--- config.mk ---
export PLATFORM = ihp-sg13g2
export DESIGN_NAME = uart_tx_arbiter
export DESIGN_NICKNAME = d
export VERILOG_FILES = /design/src/rtl/uart_tx_arbiter.sv
export SDC_FILE = /design/constraint.sdc
export NUM_CORES = 1
export LEC_CHECK = 0
export BUFFER_PORTS_ARGS = -buffer_cell sg13g2_buf_2
export CORE_AREA = 18 18 105 108
export DETAILED_ROUTE_END_ITERATION = 6
export DIE_AREA = 0 0 123 126
export PLACE_DENSITY = 0.7
export SLEW_MARGIN = 25
export SYNTH_ARGS = -nofsm -noshare
export SYNTH_HDL_FRONTEND = slang
export SYNTH_SLANG_ARGS = --single-unit
--- constraint.sdc ---
create_clock -name clk -period 1.2 [get_ports clk]
set_input_delay 0.12 -clock clk [delete_from_list [all_inputs] [get_ports clk]]
set_output_delay 0.12 -clock clk [all_outputs]
set_load 0.03 [all_outputs]
--- src/rtl/uart_tx_arbiter.sv ---
// Round-robin arbiter sharing one UART transmitter between NUM_REQ byte sources.
// Each grant launches one byte, follows the busy window, then enforces an idle gap.
module uart_tx_arbiter #(
    parameter int NUM_REQ       = 4,
    parameter int DATA_W        = 8,
    parameter int GAP_CYCLES    = 16,
    parameter int START_TIMEOUT = 64
) (
    input  logic                       clk,
    input  logic                       rst_n,
    input  logic [NUM_REQ-1:0]         req,
    input  logic [NUM_REQ*DATA_W-1:0]  req_data,
    output logic [NUM_REQ-1:0]         gnt,
    output logic [NUM_REQ-1:0]         done,
    output logic                       tx_start,
    output logic [DATA_W-1:0]          tx_data,
    input  logic                       tx_busy,
    output logic [$clog2(NUM_REQ)-1:0] active_id,
    output logic                       arb_busy,
    output logic                       timeout_err
);
    localparam int ID_W    = $clog2(NUM_REQ);
    localparam int CNT_MAX = (START_TIMEOUT > GAP_CYCLES) ? START_TIMEOUT : GAP_CYCLES;
    localparam int CNT_W   = $clog2(CNT_MAX + 1);

    typedef enum logic [1:0] {IDLE, WAIT_HI, WAIT_LO, GAP} state_t;

    state_t              state_reg, state_next;
    logic [CNT_W-1:0]    cnt_reg, cnt_next, cnt_inc;
    logic [ID_W-1:0]     last_id_reg, last_id_next;
    logic [ID_W-1:0]     active_id_reg, active_id_next;
    logic [NUM_REQ-1:0]  gnt_reg, gnt_next;
    logic [NUM_REQ-1:0]  done_reg, done_next;
    logic [DATA_W-1:0]   tx_data_reg, tx_data_next;
    logic                tx_start_reg, tx_start_next;
    logic                timeout_reg, timeout_next;
    logic                arb_busy_reg, arb_busy_next;

    logic [DATA_W-1:0]   req_bytes [NUM_REQ];
    logic                win_found;
    logic [ID_W-1:0]     win_id;
    int                  cand;

    generate
        for (genvar gi = 0; gi < NUM_REQ; gi++) begin : g_unpack
            assign req_bytes[gi] = req_data[DATA_W*gi +: DATA_W];
        end
    endgenerate

    // Search upward from the requester after the last winner, wrapping once.
    always_comb begin
        win_found = 1'b0;
        win_id    = '0;
        cand      = 0;
        for (int k = 0; k < NUM_REQ; k++) begin
            cand = int'(last_id_reg) + 1 + k;
            if (cand >= NUM_REQ) cand = cand - NUM_REQ;
            if (!win_found && req[cand[ID_W-1:0]]) begin
                win_found = 1'b1;
                win_id    = cand[ID_W-1:0];
            end
        end
    end

    always_comb begin
        state_next     = state_reg;
        cnt_next       = cnt_reg;
        last_id_next   = last_id_reg;
        active_id_next = active_id_reg;
        tx_data_next   = tx_data_reg;
        gnt_next       = '0;
        done_next      = '0;
        tx_start_next  = 1'b0;
        timeout_next   = 1'b0;
        cnt_inc        = cnt_reg + 1'b1;

        case (state_reg)
            IDLE: begin
                if (win_found && !tx_busy) begin
                    tx_data_next     = req_bytes[win_id];
                    tx_start_next    = 1'b1;
                    gnt_next[win_id] = 1'b1;
                    active_id_next   = win_id;
                    last_id_next     = win_id;
                    cnt_next         = '0;
                    state_next       = WAIT_HI;
                end
            end
            WAIT_HI: begin
                cnt_next = cnt_inc;
                if (tx_busy) begin
                    state_next = WAIT_LO;
                end else if (cnt_inc == CNT_W'(START_TIMEOUT - 1)) begin
                    timeout_next = 1'b1;
                    cnt_next     = '0;
                    state_next   = GAP;
                end
            end
            WAIT_LO: begin
                if (!tx_busy) begin
                    done_next[active_id_reg] = 1'b1;
                    cnt_next                 = '0;
                    state_next               = GAP;
                end
            end
            GAP: begin
                // cnt_inc counts gap clocks elapsed including this one.
                cnt_next = cnt_inc;
                if (GAP_CYCLES == 0 || cnt_inc == CNT_W'(GAP_CYCLES)) begin
                    cnt_next   = '0;
                    state_next = IDLE;
                end
            end
            default: state_next = IDLE;
        endcase

        arb_busy_next = (state_next != IDLE);
    end

    always_ff @(posedge clk or negedge rst_n) begin
        if (!rst_n) begin
            state_reg     <= IDLE;
            cnt_reg       <= '0;
            last_id_reg   <= ID_W'(NUM_REQ - 1);
            active_id_reg <= '0;
            tx_data_reg   <= '0;
            gnt_reg       <= '0;
            done_reg      <= '0;
            tx_start_reg  <= 1'b0;
            timeout_reg   <= 1'b0;
            arb_busy_reg  <= 1'b0;
        end else begin
            state_reg     <= state_next;
            cnt_reg       <= cnt_next;
            last_id_reg   <= last_id_next;
            active_id_reg <= active_id_next;
            tx_data_reg   <= tx_data_next;
            gnt_reg       <= gnt_next;
            done_reg      <= done_next;
            tx_start_reg  <= tx_start_next;
            timeout_reg   <= timeout_next;
            arb_busy_reg  <= arb_busy_next;
        end
    end

    assign gnt         = gnt_reg;
    assign done        = done_reg;
    assign tx_start    = tx_start_reg;
    assign tx_data     = tx_data_reg;
    assign active_id   = active_id_reg;
    assign arb_busy    = arb_busy_reg;
    assign timeout_err = timeout_reg;
endmodule

==> reports/metrics.csv, run 1 <==
stage,metric,value,unit
sta,Final Max Slew Viols,0,
sta,final setup vio count,0,
final_layout,final core utilization,49.0,%
die,initial core utilization,39.0,%
sta,Worst-Margin Slew,0.215,ns
synthesis,largest cells by area after synthesis,"dfrbpq_1, mux4_1, mux2_1",
clock_network,CTS tree,done,
die,chip width,123,um
clock_network,CTS sink count,32,
detailed_routing,remaining antenna violation count,0,
die,Core ar.,0.00751,mm^2
sta,Fin Setup TNS,0,ns
detailed_routing,Metal2 wire length,3.57,mm
detailed_routing,Initial DRC Count,103,
synthesis,sequential element share of the synthesized area,53.5,%
sta,Fin Hold WS,0.125,ns
global_route,GRT overflow,0,
synthesis,synth warn,1,
final_layout,Nets,267,
pwr,leakage power total,258,nW
final_layout,layout cell share with drive strength beyond 1,33.2,%
die,# rows,23,
worst_setup_path,crit path kind,register to register,
final_layout,fillers,449,
sta,final hold viol count,0,
hold_path,hold_sp,tx_busy,
sta,Slew headroom,91.4,%
final_layout,"most common cell after layout, fill and taps aside",buf_2,
final_layout,Antenna Cells,0,
die,I/O pins,60,
worst_setup_path,CP Max Fanout,6,
detailed_routing,vias per cell,5.65,
sta,RSZ-0062 raised after global routing,no,
worst_setup_path,startpoint types,register,
final_layout,FF/Latch Area,0.00157,mm^2
sta,max-fanout violation count,0,
worst_setup_path,crit path from,last_id_reg[0],
worst_setup_path,reg-to-reg startpoint,last_id_reg[0],
detailed_routing,WL Metal3,2.04,mm
synthesis,syn nets,181,
synthesis,area share of the leading cell type in the synthesized netlist,53.5,%
placed_design,IO Port Bufs,59,
detailed_routing,routed wire length per instance,25.0,um
global_route,first-pass GRT wire length,8.42,mm
clock_network,CTS Root Cell,buf_4,
sta,fmax,909,MHz
detailed_routing,DRC,0,
detailed_routing,final wirelength,5.65,mm
hold_path,Hold Path Class,input pin to register,
sta,final period utilization,91.7,%
clock_network,Clock Latency Late Sink,0.22,ns
clock_network,H-tree depth,3,
detailed_routing,Metal4 wire len,44,um
sta,Final Skew,0.00351,ns
worst_setup_path,Crit path required time,1.30,ns
synthesis,"FF+latch count, synth",32,
final_layout,most frequent cells in the layout,"buf_2, dfrbpq_1, buf_1, o21ai_1, a21oi_1",
placed_design,gpl congestion,0.520,
global_route,largest net degree at the start of global routing,9,
clock_network,clock slew at reported path FFs,0.04,ns
sta,post-layout min period,1.10,ns
run_status,outcome,"finished, final reports clean",
final_layout,area of the multi-input gates,0.00119,mm^2
worst_setup_path,Worst Path Arrival,1.20,ns
final_layout,Largest register FFs,8,
pwr,Max IR drop VDD,5.78,mV
run,Max Cap Viol,0,
die,die span in y,126,um
die,Tapcells,0,
clock_network,cts bufs inserted,9,
synthesis,Netlist cell types,28,
detailed_routing,Vias,1277,
clock_network,clock buffer depth,2,
global_route,total global-route track usage,5.03,%
synthesis,post-synth top area cell,dfrbpq_1,
synthesis,area of the mapped netlist,0.00293,mm^2
synthesis,syn_area_per_cell,20.6,um^2
placed_design,DPL Wire Length,4.60,mm
global_route,vias in the first global route,1317,
pwr,PD cells,932,mW/mm^2
final_layout,Area Growth Syn to Fin,25.6,%
worst_setup_path,Critical Path End Type,register,
die,Die Area,0.0155,mm^2
global_route,initial antenna violation count,0,
detailed_routing,drt first pass iters,4,
synthesis,Cells after Synth,142,
-- cell usage after synthesis (all sizes together) --
library cell	count
buf	7
nor2b	4
xnor2	1
mux2	10
mux4	8
a221oi	2
dfrbpq	32
and2	2
nand2b	2
nor4	5
or2	3
a22oi	1
nand3	3
nand4	2
and4	1
nor3	3
nand2	8
and3	2
nor2	9
a21oi	13
o21ai	13
inv	11
-- area by class of cell --
type	count	area share (%)
Inverter	11	1.63
Clock buffer	9	3.55
Timing Repair Buffer	82	19.8
Multi-Input combinational cell	92	32.4
Sequential cell	32	42.6
-- worst max-delay path: stages (launching register included) --
cell,delay (ns)
dfrbpq_1,0.21
nand2_1,0.05
o21ai_1,0.05
a221oi_1,0.14
buf_4,0.16
buf_2,0.11
mux4_1,0.14
mux2_1,0.12
-- path summary, 6_finish.rpt --
check / end / slack, ns / cells after the start
max reg2reg: tx_data[7] / 0.1 / 7
max: tx_data[7] / 0.1 / 7
min reg2reg: done[1] / 0.29 / 1
min in group asynchronous: cnt_reg[3] / 0.25 / 2
max in group asynchronous: tx_data[0] / 0.81 / 2
min: timeout_err / 0.13 / 3
-- per-layer routing --
layer   track usage [%]  vias up  part of all wire [%]
Metal5                0        -                     0
Metal4                0        0                  0.78
Metal3             6.63       14                    36
Metal2             14.7      546                    63
Metal1                -      717                     -
-- stage by stage --
stage	total power, W	cell area, um^2	instances	worst slack (ns)
3_3_place_gp	0.00291	3520	213	0.0509
6_report	0.00343	3680	226	0.0996
2_1_floorplan	0.00266	2930	142	0.149
5_1_grt	0.00360	3680	226	0.0207
3_5_place_dp	0.00293	3520	213	0.0199
4_1_cts	0.00343	3650	222	0.0505
-- what timing repair did --
item                       4_1_cts  5_1_grt
setup endpoints to repair        0        4
resized for setup                0        1
setup buffers                    0        4
hold buffers                     0        0
hold endpoints to repair         0        0
-- kinds of logic (layout without fill, tap and decap cells) --
logic type	after synthesis	in the layout	synth area share, %
buf+inv	18	102	5.76
xor+xnor	1	1	0.496
simple gates	44	44	13.9
compound gates	29	29	9.60
mux	18	18	16.7
flops	32	32	53.5
-- report_power, final --
part | switching [W] | internal [W]
logic | 0.000474 | 0.000504
clock network | 0.000233 | 0.000273
registers | 0.000146 | 0.00180
total | 0.000852 | 0.00258
(Power assumes the default switching activity.)
==> inputs of run 2 (changes only) <==
--- a/config.mk
+++ b/config.mk
@@ -5,11 +5,12 @@
 export SDC_FILE = /design/constraint.sdc
 export NUM_CORES = 1
 export LEC_CHECK = 0
-export BUFFER_PORTS_ARGS = -buffer_cell sg13g2_buf_2
-export CORE_AREA = 18 18 105 108
+export BUFFER_PORTS_ARGS = -buffer_cell sg13g2_buf_4
+export CORE_AREA = 24 24 111 114
 export DETAILED_ROUTE_END_ITERATION = 6
-export DIE_AREA = 0 0 123 126
+export DIE_AREA = 0 0 135 138
 export PLACE_DENSITY = 0.7
+export REMOVE_ABC_BUFFERS = 1
 export SLEW_MARGIN = 25
 export SYNTH_ARGS = -nofsm -noshare
 export SYNTH_HDL_FRONTEND = slang
==> reports/metrics.csv, run 2 (same netlist as run 1, synthesis figures left out) <==
stage,metric,value,unit,change
run_status,outcome,"finished, final reports clean",,unchanged
clock_network,CTS Root Cell,buf_4,,unchanged
clock_network,post-cts resize count,0,,unchanged
detailed_routing,drt first pass iters,4,,unchanged
worst_setup_path,CP max stage cell,dfrbpq_1,,unchanged
sta,max-fanout violation count,0,,unchanged
placed_design,DPL Wire Length,4.87,mm,was 4.60 mm
detailed_routing,final wirelength,5.91,mm,was 5.65 mm
clock_network,clock slew at reported path FFs,0.04,ns,about the same
global_route,first-pass GRT wire length,9.13,mm,was 8.42 mm
die,Die Area,0.0186,mm^2,was 0.0155 mm^2
pwr,Design Power,0.00349,W,was 0.00343 W
worst_setup_path,CP top delay family,multiplexers,,was buffers and inverters
global_route,GRT overflow,0,,unchanged
sta,Worst-Margin Slew,0.213,ns,was 0.215 ns
detailed_routing,WL Metal3,2.51,mm,was 2.04 mm
detailed_routing,vias per cell,5.85,,was 5.65
final_layout,Layout Cells excl Fill,218,,was 226
clock_network,CTS tree,done,,unchanged
worst_setup_path,Crit path required time,1.30,ns,about the same
detailed_routing,DRC,0,,unchanged
placed_design,gpl congestion,0.558,,was 0.520
sta,Slew headroom,91.5,%,was 91.4%
clock_network,CTS sink count,32,,unchanged
placed_design,placed cells,209,,was 213
sta,final hold viol count,0,,unchanged
sta,post-layout min period,1.12,ns,was 1.10 ns
clock_network,cts bufs inserted,9,,unchanged
sta,final period utilization,93.5,%,was 91.7%
clock_network,H-tree depth,3,,unchanged
worst_setup_path,startpoint types,register,,unchanged
placed_design,IO Port Bufs,59,,unchanged
hold_path,Hold Path Class,input pin to asynchronous set/reset pin,,was input pin to register
global_route,vias in the first global route,1405,,was 1317
global_route,initial antenna violation count,0,,unchanged
clock_network,# hold bufs at CTS,0,,unchanged
final_layout,most frequent cells in the layout,"buf_4, dfrbpq_1, o21ai_1, a21oi_1",,"was buf_2, dfrbpq_1, buf_1, o21ai_1, a21oi_1"
die,I/O pins,60,,unchanged
final_layout,Antenna Cells,0,,unchanged
final_layout,layout cell share with drive strength beyond 1,34.9,%,was 33.2%
run,Max Cap Viol,0,,unchanged
clock_network,Clock Latency Late Sink,0.22,ns,about the same
worst_setup_path,crit-path max cell delay,0.23,ns,was 0.21 ns
detailed_routing,remaining antenna violation count,0,,unchanged
final_layout,Nets,259,,was 267
sta,fmax,892,MHz,was 909 MHz
pwr,leakage power total,256,nW,was 258 nW
die,die span in y,138,um,was 126 um
sta,Final Max Slew Viols,0,,unchanged
detailed_routing,Vias,1276,,was 1277
final_layout,Largest register FFs,8,,unchanged
clock_network,clock buffer depth,2,,unchanged
final_layout,"most common cell after layout, fill and taps aside",buf_4,,was buf_2
worst_setup_path,Critical Path End Type,register,,unchanged
detailed_routing,Metal4 wire len,23,um,was 44 um
die,initial core utilization,38.8,%,was 39.0%
final_layout,Area Growth Syn to Fin,34.8,%,was 25.6%
worst_setup_path,WP buf/inv,1,,was 2
worst_setup_path,CP Max Fanout,8,,was 6
global_route,total global-route track usage,4.56,%,was 5.03%
sta,Fin Hold WS,0.113,ns,was 0.125 ns
worst_setup_path,cells along the critical path,"a21oi_1, o21ai_1, nor2b_2, buf_8, mux4_1, mux2_1",,"was nand2_1, o21ai_1, a221oi_1, buf_4, buf_2, mux4_1, mux2_1"
worst_setup_path,Worst Path Arrival,1.22,ns,was 1.20 ns
worst_setup_path,crit path kind,register to register,,unchanged
die,Core ar.,0.00755,mm^2,was 0.00751 mm^2
sta,Final Skew,0.00381,ns,was 0.00351 ns
detailed_routing,Initial DRC Count,64,,was 103
clock_network,post-CTS setup buffers,0,,unchanged
die,chip width,135,um,was 123 um
sta,final setup vio count,0,,unchanged
detailed_routing,Metal2 wire length,3.38,mm,was 3.57 mm
global_route,largest net degree at the start of global routing,9,,unchanged
sta,RSZ-0062 raised after global routing,no,,unchanged
die,# rows,23,,unchanged
pwr,Max IR drop VDD,5.96,mV,was 5.78 mV
die,Tapcells,0,,unchanged
pwr,PD cells,884,mW/mm^2,was 932 mW/mm^2
detailed_routing,routed wire length per instance,27.1,um,was 25.0 um
==> run 2: through the flow <==
step / TNS (ns) / utilization, % / worst slack (ns) / area (um^2)
6_report: 0 / 52.3 / 0.0786 / 3950
5_1_grt: 0 / 52.3 / 0.00843 / 3950
4_1_cts: 0 / 52.3 / 0.0767 / 3950
3_5_place_dp: 0 / 50.5 / 0.0418 / 3820
3_3_place_gp: 0 / 50.5 / 0.0637 / 3820
2_1_floorplan: -3.52 / - / -0.428 / 2820
==> run 2: area by class of cell <==
| cell class | count | area (um^2) |
|---|---|---|
| clock buffer | 9 | 131 |
| fill | 415 | 3610 |
| inverter | 11 | 59.9 |
| multi-input combinational | 92 | 1190 |
| sequential | 32 | 1570 |
| timing repair buffer | 74 | 998 |
==> run 2: routing by layer <==
layer / up-vias / global-route usage (%) / part of all wire [%]
Metal5: - / 0 / 0
Metal3: 8 / 6.87 / 42
Metal1: 698 / - / -
Metal2: 570 / 11.9 / 57
Metal4: 0 / 0 / 0.39
==> run 2: power breakdown <==
part	switching, W	internal (W)
sequential	0.000159	0.00180
clock	0.000231	0.000273
combinational	0.000468	0.000560
==> run 2: worst reg2reg max path: stages (launching register included) <==
cell and delay, ns:
dfrbpq_1 0.23, a21oi_1 0.08, o21ai_1 0.05, nor2b_2 0.18
buf_8 0.13, mux4_1 0.23, mux2_1 0.11
==> run 2: final timing paths <==
path	slack, ns	from	end	depth (start not counted)
min in group clk	0.12	tx_busy	timeout_err	3
max in group asynchronous	0.81	rst_n	tx_data[5]	2
worst max-delay path	0.08	last_id_reg[0]	tx_data[4]	6
worst max register to register	0.08	last_id_reg[0]	tx_data[4]	6
worst min register to register	0.31	active_id[1]	done[1]	1
worst min-delay path	0.11	rst_n	gnt[2]	1
==> inputs of run 3 (changes only) <==
==> constraint.sdc (replaced) <==
create_clock -name clk -period 1.4 [get_ports clk]
set_input_delay 0.14 -clock clk [delete_from_list [all_inputs] [get_ports clk]]
set_output_delay 0.14 -clock clk [all_outputs]
set_load 0.03 [all_outputs]
==> reports/metrics.csv, run 3 (same netlist as run 1, synthesis figures left out) <==
stage,metric,value,unit,change
sta,final setup vio count,0,,unchanged
placed_design,gpl congestion,0.560,,was 0.558
sta,final hold viol count,0,,unchanged
placed_design,IO Port Bufs,59,,unchanged
clock_network,clock slew at reported path FFs,0.04,ns,about the same
detailed_routing,WL Metal3,2.41,mm,was 2.51 mm
die,chip width,135,um,unchanged
worst_setup_path,Worst Path Arrival,1.29,ns,was 1.22 ns
detailed_routing,Metal4 wire len,55,um,was 23 um
sta,max-fanout violation count,0,,unchanged
global_route,GRT overflow,0,,unchanged
placed_design,DPL Wire Length,4.84,mm,was 4.87 mm
die,Core ar.,0.00755,mm^2,unchanged
detailed_routing,drt first pass iters,4,,unchanged
detailed_routing,routed wire length per instance,26.9,um,was 27.1 um
final_layout,Antenna Cells,0,,unchanged
die,I/O pins,60,,unchanged
sta,post-layout min period,1.19,ns,was 1.12 ns
worst_setup_path,Crit path required time,1.50,ns,was 1.30 ns
pwr,leakage power total,257,nW,was 256 nW
final_layout,most frequent cells in the layout,"buf_4, dfrbpq_1, o21ai_1, a21oi_1, inv_1",,"was buf_4, dfrbpq_1, o21ai_1, a21oi_1"
global_route,vias in the first global route,1358,,was 1405
worst_setup_path,crit path from,last_id_reg[0],,unchanged
clock_network,cts bufs inserted,9,,unchanged
worst_setup_path,crit path kind,register to register,,unchanged
die,Tapcells,0,,unchanged
final_layout,layout cell share with drive strength beyond 1,35.0,%,was 34.9%
run,Max Cap Viol,0,,unchanged
detailed_routing,vias per cell,5.80,,was 5.85
sta,Final Skew,0.00372,ns,was 0.00381 ns
clock_network,# hold bufs at CTS,0,,unchanged
final_layout,"most common cell after layout, fill and taps aside",buf_4,,unchanged
clock_network,Clock Latency Late Sink,0.21,ns,was 0.22 ns
die,initial core utilization,38.8,%,unchanged
sta,fmax,839,MHz,was 892 MHz
sta,Final Max Slew Viols,0,,unchanged
detailed_routing,Initial DRC Count,69,,was 64
detailed_routing,final wirelength,5.83,mm,was 5.91 mm
worst_setup_path,crit-path max cell delay,0.27,ns,was 0.23 ns
sta,Worst-Margin Slew,0.218,ns,was 0.213 ns
worst_setup_path,CP max stage cell,mux4_1,,was dfrbpq_1
die,Die Area,0.0186,mm^2,unchanged
global_route,initial antenna violation count,0,,unchanged
pwr,Max IR drop VDD,4.31,mV,was 5.96 mV
sta,Slew headroom,91.3,%,was 91.5%
clock_network,H-tree depth,3,,unchanged
clock_network,post-cts resize count,0,,unchanged
clock_network,CTS sink count,32,,unchanged
final_layout,Nets,258,,was 259
final_layout,fin area,0.00392,mm^2,was 0.00395 mm^2
run_status,outcome,"finished, final reports clean",,unchanged
worst_setup_path,Critical Path End Type,register,,unchanged
die,die span in y,138,um,unchanged
final_layout,fillers,417,,was 415
final_layout,Area Growth Syn to Fin,33.7,%,was 34.8%
detailed_routing,Vias,1258,,was 1276
worst_setup_path,reg-to-reg startpoint,last_id_reg[0],,unchanged
placed_design,DP Area,0.00378,mm^2,was 0.00382 mm^2
final_layout,Largest register FFs,8,,unchanged
clock_network,CTS Root Cell,buf_4,,unchanged
hold_path,Hold Path Class,input pin to asynchronous set/reset pin,,unchanged
worst_setup_path,CP Max Fanout,8,,unchanged
global_route,largest net degree at the start of global routing,9,,unchanged
worst_setup_path,cells along the critical path,"a21oi_1, o21ai_1, nor2b_2, buf_2, mux4_1, mux2_1",,"was a21oi_1, o21ai_1, nor2b_2, buf_8, mux4_1, mux2_1"
detailed_routing,DRC,0,,unchanged
global_route,first-pass GRT wire length,9.06,mm,was 9.13 mm
pwr,PD cells,756,mW/mm^2,was 884 mW/mm^2
sta,setup ws final,0.208,ns,was 0.0786 ns
die,# rows,23,,unchanged
global_route,total global-route track usage,4.55,%,was 4.56%
worst_setup_path,startpoint types,register,,unchanged
clock_network,clock buffer depth,2,,unchanged
sta,RSZ-0062 raised after global routing,no,,unchanged
clock_network,CTS tree,done,,unchanged
detailed_routing,remaining antenna violation count,0,,unchanged
detailed_routing,Metal2 wire length,3.37,mm,was 3.38 mm
clock_network,post-CTS setup buffers,0,,unchanged
sta,final period utilization,85.1,%,was 93.5%
placed_design,dpl ws,0.187,ns,was 0.0418 ns
==> run 3: cell types whose count changed in the layout (fill, tap and decap cells not counted), sizes merged <==
cell  delta
buf      -1
==> run 3: report_power, final <==
group | switching [W] | internal, W
registers | 0.000133 | 0.00154
logic | 0.000392 | 0.000461
clock network | 0.000196 | 0.000234
total | 0.000721 | 0.00224
==> run 3: final cells by class <==
class                      count  area [um^2]  share of cell area [%]
clock buffer                   9          131                    3.34
sequential                    32         1570                    40.0
timing repair buffer          73          965                    24.7
multi-input combinational     92         1190                    30.4
inverter                      11         59.9                    1.53
==> run 3: through the flow <==
step	total power (W)	utilization [%]	hold WS [ns]	TNS, ns	std cells
after floorplan	0.00224	-	0.237	-1.20	135
after global placement	0.00254	50.1	0.285	0	208
after detailed placement	0.00255	50.1	0.285	0	208
after CTS	0.00299	51.8	0.119	0	217
after global routing	0.00311	51.8	0.105	0	217
final	0.00296	51.8	0.126	0	217
==> run 3: layer usage <==
layer	GRT usage [%]	vias up	part of all wire, %
Metal1	-	695	-
Metal2	12.1	553	58
Metal3	6.64	10	41
Metal4	0	0	0.94
Metal5	0	-	0
==> run 3: worst paths after layout <==
path | to | slack [ns] | cells past startpoint
worst max-delay path | tx_data[3] | 0.21 | 6
worst min-delay path | cnt_reg[3] | 0.13 | 1
worst max register to register | tx_data[3] | 0.21 | 6
worst min register to register | done[1] | 0.30 | 1
max in group asynchronous | gnt[1] | 0.83 | 3
min in group clk | timeout_err | 0.14 | 3
==> run 3: worst max-delay path, delay by kind of cell (launching register included) <==
kind | cells | cell delay [ns]
muxes | 2 | 0.39
DFF | 1 | 0.22
and+or+nand+nor | 1 | 0.14
buffers and inverters | 1 | 0.19
AOI/OAI and AO/OA | 2 | 0.13
